## src/rtl/fft_pkg.sv

```systemverilog
// Shared constants and types for the radix-4 DIF FFT pipeline (default N = 256).
// The state enum and tag type are used by the twiddle scheduler.
package fft_pkg;

    localparam int LOG2N   = 8;
    localparam int N       = 1 << LOG2N;
    localparam int NSTAGE  = LOG2N / 2;
    localparam int DW      = 22;
    localparam int MUL_LAT = 2;
    // address/data register + ROM read + multiplier
    localparam int TW_LAT  = 2 + MUL_LAT;

    typedef enum logic [1:0] {
        IDLE  = 2'd0,
        RUN   = 2'd1,
        DRAIN = 2'd2
    } sched_state_t;

    typedef struct packed {
        logic valid;
        logic last;
    } tag_t;

endpackage

```

## src/rtl/twiddle_addr_gen.sv

```systemverilog
// Combinational twiddle exponent for sample index j of radix-4 stage s.
// With TWSCHED_IFFT_EN defined an inv input selects the conjugate exponent (N - e) mod N.
module twiddle_addr_gen
    import fft_pkg::*;
#(
    parameter int LOG2N = fft_pkg::LOG2N
) (
    input  logic [LOG2N-1:0]   j,
    input  logic [LOG2N/2-1:0] s,
`ifdef TWSCHED_IFFT_EN
    input  logic               inv,
`endif
    output logic [LOG2N-1:0]   e
);

    localparam int NSTG  = LOG2N / 2;
    localparam int STG_W = LOG2N / 2;
    localparam int KW    = LOG2N - 2;

    logic [LOG2N-1:0] e_stage [NSTG];
    logic [LOG2N-1:0] e_fwd;

    // Each stage has a fixed quarter-length Q = 2^QB, so m and k are plain bit fields of j.
    for (genvar gi = 0; gi < NSTG; gi++) begin : g_stage
        localparam int QB = LOG2N - 2 - 2 * gi;
        localparam logic [KW-1:0] KMASK = KW'((1 << QB) - 1);

        logic [1:0]       m;
        logic [KW-1:0]    k;
        logic [LOG2N-1:0] prod;

        assign m    = j[QB+1:QB];
        assign k    = j[KW-1:0] & KMASK;
        assign prod = {{KW{1'b0}}, m} * {2'b00, k};
        assign e_stage[gi] = prod << (2 * gi);
    end

    always_comb begin
        e_fwd = '0;
        for (int i = 0; i < NSTG; i++) begin
            if (s == STG_W'(i)) begin
                e_fwd = e_stage[i];
            end
        end
    end

`ifdef TWSCHED_IFFT_EN
    assign e = inv ? (~e_fwd + LOG2N'(1)) : e_fwd;
`else
    assign e = e_fwd;
`endif

endmodule

```

## src/rtl/twiddle_sched.sv

```systemverilog
// Twiddle scheduler for one radix-4 DIF stage: counts butterfly samples, issues ROM
// addresses and carries valid/last tags across the multiplier. Optional TWSCHED_IFFT_EN adds inv.
module twiddle_sched
    import fft_pkg::*;
#(
    parameter int LOG2N   = fft_pkg::LOG2N,
    parameter int DW      = fft_pkg::DW,
    parameter int MUL_LAT = fft_pkg::MUL_LAT
) (
    input  logic               clk,
    input  logic               rst,
    input  logic               start,
    input  logic [LOG2N/2-1:0] stage,
`ifdef TWSCHED_IFFT_EN
    input  logic               inv,
`endif
    output logic               busy,
    output logic               done,
    output logic               err,
    input  logic               in_valid,
    input  logic [DW-1:0]      in_data,
    output logic [LOG2N-1:0]   tw_addr,
    output logic [DW-1:0]      tw_a,
    output logic               out_valid,
    output logic               out_last
);

    localparam int NSTG     = LOG2N / 2;
    localparam int STG_W    = LOG2N / 2;
    localparam int PIPE_LAT = 2 + MUL_LAT;

    sched_state_t     state_reg, state_next;
    logic [LOG2N-1:0] j_reg, j_next;
    logic [STG_W-1:0] s_reg, s_next;
    logic             err_reg, err_next;
    logic             accept, accept_last;
    logic [LOG2N-1:0] e_addr;
    tag_t             tag_sr_reg [PIPE_LAT];

`ifdef TWSCHED_IFFT_EN
    logic inv_reg, inv_next;
`endif

    twiddle_addr_gen #(
        .LOG2N (LOG2N)
    ) u_addr_gen (
        .j   (j_reg),
        .s   (s_reg),
`ifdef TWSCHED_IFFT_EN
        .inv (inv_reg),
`endif
        .e   (e_addr)
    );

    always_comb begin
        state_next  = state_reg;
        j_next      = j_reg;
        s_next      = s_reg;
        err_next    = 1'b0;
        accept      = 1'b0;
        accept_last = 1'b0;
`ifdef TWSCHED_IFFT_EN
        inv_next    = inv_reg;
`endif
        case (state_reg)
            IDLE: begin
                if (start) begin
                    if (stage < STG_W'(NSTG)) begin
                        state_next = RUN;
                        s_next     = stage;
                        j_next     = '0;
`ifdef TWSCHED_IFFT_EN
                        inv_next   = inv;
`endif
                    end else begin
                        err_next = 1'b1;
                    end
                end
                // a sample arriving with no pass open is dropped, even alongside start
                if (in_valid) begin
                    err_next = 1'b1;
                end
            end
            RUN: begin
                if (start) begin
                    err_next = 1'b1;
                end
                if (in_valid) begin
                    accept = 1'b1;
                    j_next = j_reg + LOG2N'(1);
                    if (j_reg == '1) begin
                        accept_last = 1'b1;
                        state_next  = DRAIN;
                    end
                end
            end
            DRAIN: begin
                if (start || in_valid) begin
                    err_next = 1'b1;
                end
                if (tag_sr_reg[PIPE_LAT-1].valid && tag_sr_reg[PIPE_LAT-1].last) begin
                    state_next = IDLE;
                end
            end
            default: begin
                state_next = IDLE;
            end
        endcase
    end

    always_ff @(posedge clk) begin
        if (rst) begin
            state_reg <= IDLE;
            j_reg     <= '0;
            s_reg     <= '0;
            err_reg   <= 1'b0;
            tw_addr   <= '0;
            tw_a      <= '0;
`ifdef TWSCHED_IFFT_EN
            inv_reg   <= 1'b0;
`endif
            for (int i = 0; i < PIPE_LAT; i++) begin
                tag_sr_reg[i] <= '0;
            end
        end else begin
            state_reg <= state_next;
            j_reg     <= j_next;
            s_reg     <= s_next;
            err_reg   <= err_next;
`ifdef TWSCHED_IFFT_EN
            inv_reg   <= inv_next;
`endif
            // address and sample are registered together so tw_a lines up with ROM data
            if (accept) begin
                tw_addr <= e_addr;
                tw_a    <= in_data;
            end
            tag_sr_reg[0] <= '{valid: accept, last: accept_last};
            for (int i = 1; i < PIPE_LAT; i++) begin
                tag_sr_reg[i] <= tag_sr_reg[i-1];
            end
        end
    end

    assign busy      = (state_reg != IDLE);
    assign err       = err_reg;
    assign out_valid = tag_sr_reg[PIPE_LAT-1].valid;
    assign out_last  = tag_sr_reg[PIPE_LAT-1].valid & tag_sr_reg[PIPE_LAT-1].last;
    assign done      = out_last;

endmodule

```

## config.mk

```make
export PLATFORM = ihp-sg13g2
export DESIGN_NAME = twiddle_sched
export DESIGN_NICKNAME = d
export VERILOG_FILES = /design/src/rtl/fft_pkg.sv /design/src/rtl/twiddle_addr_gen.sv /design/src/rtl/twiddle_sched.sv
export SDC_FILE = /design/constraint.sdc
export NUM_CORES = 1
export LEC_CHECK = 0
export BUFFER_PORTS_ARGS = -buffer_cell sg13g2_buf_4
export CORE_MARGIN = 24
export CORE_UTILIZATION = 31
export CTS_CLUSTER_SIZE = 8
export DETAILED_ROUTE_END_ITERATION = 7
export GPL_ROUTABILITY_DRIVEN = 0
export PLACE_DENSITY_LB_ADDON = 0.2
export SLEW_MARGIN = 5
export SYNTH_ARGS = -nofsm -noshare
export SYNTH_HDL_FRONTEND = slang
export SYNTH_SLANG_ARGS = --single-unit
export TNS_END_PERCENT = 20
```

## constraint.sdc

```tcl
create_clock -name clk -period 3.1 [get_ports clk]
set_input_delay 0.155 -clock clk [delete_from_list [all_inputs] [get_ports clk]]
set_output_delay 0.155 -clock clk [all_outputs]
set_load 0.02 [all_outputs]
```

# Word level (Yosys, flattened, before mapping)
# Memory sizes are Yosys's and may differ from the RTL's.
# Cells that the tools add are included.
# op_classes
n_addsub	1
multipliers	3
n_div	0
magnitude_cmp	1
eq_ne	11
n_shift	0
n_mux	32
bitwise	5
n_reduce_logical	9
# ops
cell	n
8-bit 2-to-1 mux	7
2-bit 2-to-1 mux	9
8-bit one-hot mux with 2 select lines	1
1-bit 2-to-1 mux	13
2-bit != test (second input constant)	5
8-bit by 1-bit adder with 8-bit output (second input constant)	1
4-bit by 2-bit == test with 1-bit output (second input constant)	2
8-bit == test (second input constant)	1
2-bit by 6-bit multiplier with 8-bit output	1
2-bit by 4-bit multiplier with 6-bit output	1
2-bit one-hot mux with 3 select lines	1
5-bit AND reduction	1
4-bit by 1-bit == test with 1-bit output (second input constant)	1
4-bit zero test	1
4-bit by 3-bit less-than comparator with 1-bit output (second input constant)	1
2-bit by 2-bit multiplier with 4-bit output	1
1-bit bitwise OR	4
4-bit AND reduction	1
2-bit nonzero test	2
1-bit one-hot mux with 3 select lines	1
3-bit AND reduction	1
2-bit by 1-bit == test with 1-bit output (second input constant)	1
2-bit == test (second input constant)	1
2-bit zero test	1
other kinds (3)	3
# totals
ff_bits	45
latch_bits	0
ram_bits	8
rom_bits	0
input_bits	30
output_inout_bits	35
word_cells	69
n_memories	1
# mem_list
memory	depth	width	read_ports	rd_clocked_by_memory_dff	wr	line	rtl
tag_sr_reg	4	2	4	0	4	twiddle_sched.sv:38	tag_t tag_sr_reg [PIPE_LAT];

# Logic depth before layout (Yosys ltp)
# depth
depth_word	5
mapped_depth	7
depth_no_buf	6

# By module
# From an unflattened synthesis, not the netlist that was laid out.
# hier_totals
hier_cells	326
area_unflattened_um2	5252.5
# modules_own_cells
mod	n_inst	cells_each	area_each_um2	seq_area_each_um2
twiddle_sched	1	230	4213.0	2596.4
twiddle_addr_gen	1	96	1039.5	0.0

# Least setup slack after synthesis
# Ideal clock, no wire load.
# synth_path
path_kind	register to register
startpoint	reg state_reg[0]
endpoint	reg j_reg[6]
setup_ns	0.123
t_arrival_ns	0.854
required_time_ns	2.977
path_slack_ns	2.123
stages_incl_launch_ff	8
n_path_buf	1
synth_period_minus_slack_ns	0.977
path_cell_list	dfrbpq_1 > nor2_2 > nand3_1 > buf_2 > a21oi_2 > nand4_1 > xnor2_1 > nor2_1
# synth_via
elab_chain_cells	3
elab_cells_between_ends	8
classes_between	eq/ne (4); mux (1); reduce/logical (3)
# synth_lines
element	line	rtl
from (decl)	twiddle_sched.sv:32	sched_state_t state_reg, state_next;
from (signal assigned)	twiddle_sched.sv:126	state_reg <= state_next;
2-bit by 1-bit == test with 1-bit output or 2-bit zero test (tied branches)	twiddle_sched.sv:65	case (state_reg)
2-bit != test (no source line) or 2-bit nonzero test (tied branches)	n/a	
4-bit AND reduction (no source line)	n/a	
to (signal assigned)	twiddle_sched.sv:127	j_reg <= j_next;
to (decl)	twiddle_sched.sv:33	logic [LOG2N-1:0] j_reg, j_next;
# Parallel ways exist; a longest one is shown, timed or not.
# A chain may end at the register's enable or synchronous reset.

# Worst setup path in the final report
# layout_path
startpoint	reg j_reg[2]
endpoint	reg state_reg[0]
# layout_via
elab_chain_cells	3
# layout_lines
element	line	rtl
8-bit == test	twiddle_sched.sv:91	if (j_reg == '1) begin
2-bit != test (no source line)	n/a	
5-bit AND reduction (no source line)	n/a	
# Every way passes these cells.

==> impl_metrics.yaml <==
power_and_ir_drop:
  ir_drop_uv: 7350
  swShare_pct: 15.8
  p_per_area_nw_per_um2: 195
  pwr-share-clk_pct: 20.7
  p_seq_share_pct: 72.9
  switchingPower_mw: 0.204
  pwr-share-comb_pct: 6.4
  power.internal_mw: 1.09
  p_leak_nw: 620
critical_path:
  critPathMaxFanout: 8
  crit_type: "reg -> reg"
  end_kind: "flop"
  start_kind: "flop"
  cp.required_ps: 3210
  reg2reg_depth: 7
  r2r-start: "j_reg[2]$_SDFFE_PP0P_"
  worstReg2RegEnd: "state_reg[0]$_SDFFE_PP0P_"
  timing.reg2reg.setup_slack_ps: 1640
  cp.arrival_ps: 1570
global_route:
  grt_pass1_wl_um: 17200
  grt_busiest_layer: "Metal2"
  grt_pass1_vias: 2688
  grt_use_metal3_pct: 8.02
  grt.overflow.total: 0
  grt_max_degree: 9
  antenna_found_initial: 0
  use_metal2_pct: 11.5
  grt_usage_pct: 4.79
  metal4_usage_pct: 0
synth:
  syn_inst: 332
  synth.distinct_cells: 33
  avgSynthCellArea_um2: 15.5
  yosysSeqAreaShare_pct: 50.5
  ys_warn_count: 1
  synth_seq_cells: 53
  syn_area_um2: 5140
die:
  die_area_um2: 31200
  row_count: 33
  start_util_pct: 32.0
  dieHeight_um: 177
  die_w_um: 177
  tap_cells: 0
  coreArea_um2: 16000
  io_pins: 65
worst_hold_path:
  holdPathStages: 2
  holdPathEnd: "s_reg[0]$_SDFFE_PP0P_"
  hp-start: "rst"
  hold_path_class: "in -> reg"
sta:
  finalHoldViolCount: 0
  finalCritPeriodShare_pct: 47.2
  worst_clock_skew_ps: 10.6
  fanout_violations: 0
  fmax_ghz: 0.683
  tightest_slew_ps: 392
  slew_viol_final: 0
  rsz0062_at_grt: "false"
  hold_slack_ps: 53.2
  fin_crit_ps: 1460
  setup_viol: 0
  slew_headroom_pct: 84.4
  fin_setup_tns_ps: 0
routing:
  antenna_left: 0
  vias: 2552
  wl_per_cell_um: 23.1
  first_iter_violations: 143
  drc_errors: 0
  post_drt_via_cell_ratio: 5.49
  drtPass1Iterations: 4
  wirelength_um: 10800
cells_and_area:
  top_register: "tw_a"
  area_growth_pct: 28.4
  final_area_um2: 6600
  final_cell_mix: "buf_4, nand2_1, dfrbpq_1, tiehi, a21oi_1"
  largest_reg_flops: 22
  antennaDiodeCount: 0
  layout_commonest_cell: "buf_4"
  drive_gt1_share_pct: 17.4
  nNetsFinal: 494
clock_network:
  cts_setup_buffers: 0
  holdBufCountCts: 0
  cts_resized: 0
  clk_latency_ps: 240
  path_clk_slew_ps: 60
  numCtsBuffers: 9
  h-tree-depth: 3
  clkSinkCount: 53
  cts_tree: "done"
  clockBufferDepth: 2
  cts_root_buf: "buf_4"
placement:
  place_area_um2: 6450
  port_buffers: 64
  hpwl_um: 8640
run:
  drv_cap: 0
outcome:
  outcome: "finished clean"
## final cells by class
class                   count  area (um2)
clock inverters             3        16.3
clock buffers               9         131
tie cells                  53         385
multi-input cells         241        2260
flip-flops and latches     53        2600
inverters                  11        59.9
fillers                  1009        9450
repair buffers             95        1150
## critical path: stages, from the launching register on
cell and delay (ps):
dfrbpq_1 280, buf_1 170, buf_1 160, and2_1 130, nand2b_1 120, nor3_1 250
and3_1 180, nor4_1 40
## cell usage after synthesis
master    instances  area [um2]
buf_4             2        29.0
nor4_1            1        10.9
xor2_1            2        29.0
a21o_1            2        25.4
buf_1            16         116
nor4_2            1        21.8
nand2b_1          3        27.2
a21oi_2           1        14.5
and2_1           11        99.8
nand3b_1          2        25.4
nand2_1          69         501
xnor2_1           9         131
nor3_1           12         109
a22oi_1           5        54.2
nand4_1           7        76.2
nor2b_2           3        38.1
or4_1             1        14.5
and3_1            2        25.4
or3_1             1        12.7
buf_2             8        72.6
tiehi             1        7.26
nor2_2            2        21.8
o21ai_1          15         136
nand3_1           6        54.4
inv_1            11        59.9
dfrbpq_1         53        2600
nor2b_1          16         145
nor2_1           17         123
a221oi_1          8         116
a21oi_1          38         345
or2_1             2        18.1
mux2_1            4        72.6
nand2_2           1        10.9
## routing by layer
metal | part of all wire [%] | up-vias | wire length (um)
Metal1 | - | 1370 | -
Metal2 | 49 | 1135 | 5310
Metal3 | 48 | 47 | 5170
Metal4 | 2.6 | 0 | 281
Metal5 | 0 | - | 0
## how the worst max path moves through the flow
stage                     slack (ps)  cells after the start                         to                       from
after floorplan                 2120                      7      j_reg[6]$_SDFFE_PP0P_  state_reg[0]$_SDFFE_PP0P_
after global placement          1750                      7  state_reg[0]$_SDFFE_PP0P_      j_reg[2]$_SDFFE_PP0P_
after detailed placement        1680                      7  state_reg[0]$_SDFFE_PP0P_      j_reg[2]$_SDFFE_PP0P_
after CTS                       1660                      7  state_reg[0]$_SDFFE_PP0P_      j_reg[2]$_SDFFE_PP0P_
after global routing            1470                      7  state_reg[1]$_SDFFE_PP0P_      j_reg[2]$_SDFFE_PP0P_
final                           1640                      7  state_reg[0]$_SDFFE_PP0P_      j_reg[2]$_SDFFE_PP0P_
## kinds of logic (layout without fill, tap and decap cells)
logic type / after synthesis / in the layout / share of synthesized area (%)
DFF: 53 / 53 / 50.5
xor gates and xnor gates: 11 / 11 / 3.11
buffers and inverters: 37 / 118 / 5.40
other: 1 / 53 / 0.141
muxes: 4 / 4 / 1.41
AOI/OAI and AO/OA: 69 / 69 / 13.4
and+or+nand+nor: 157 / 157 / 26.0
## through the flow
stage	total power [mW]	util (%)	cells	worst slack, ps
2_1_floorplan	0.993	-	384	2120
3_3_place_gp	1.04	40.2	453	1750
3_5_place_dp	1.04	40.2	453	1680
4_1_cts	1.30	41.1	465	1660
5_1_grt	1.33	41.1	465	1470
6_report	1.29	41.1	465	1640
## power by group through the flow
stage,combinational [mW],clock (mW),sequential (mW)
2_1_floorplan,0.0338,0,0.959
3_3_place_gp,0.0826,0,0.954
3_5_place_dp,0.0826,0,0.955
4_1_cts,0.0827,0.281,0.940
5_1_grt,0.0916,0.302,0.939
6_report,0.0820,0.267,0.940
(Power assumes the default switching activity.)
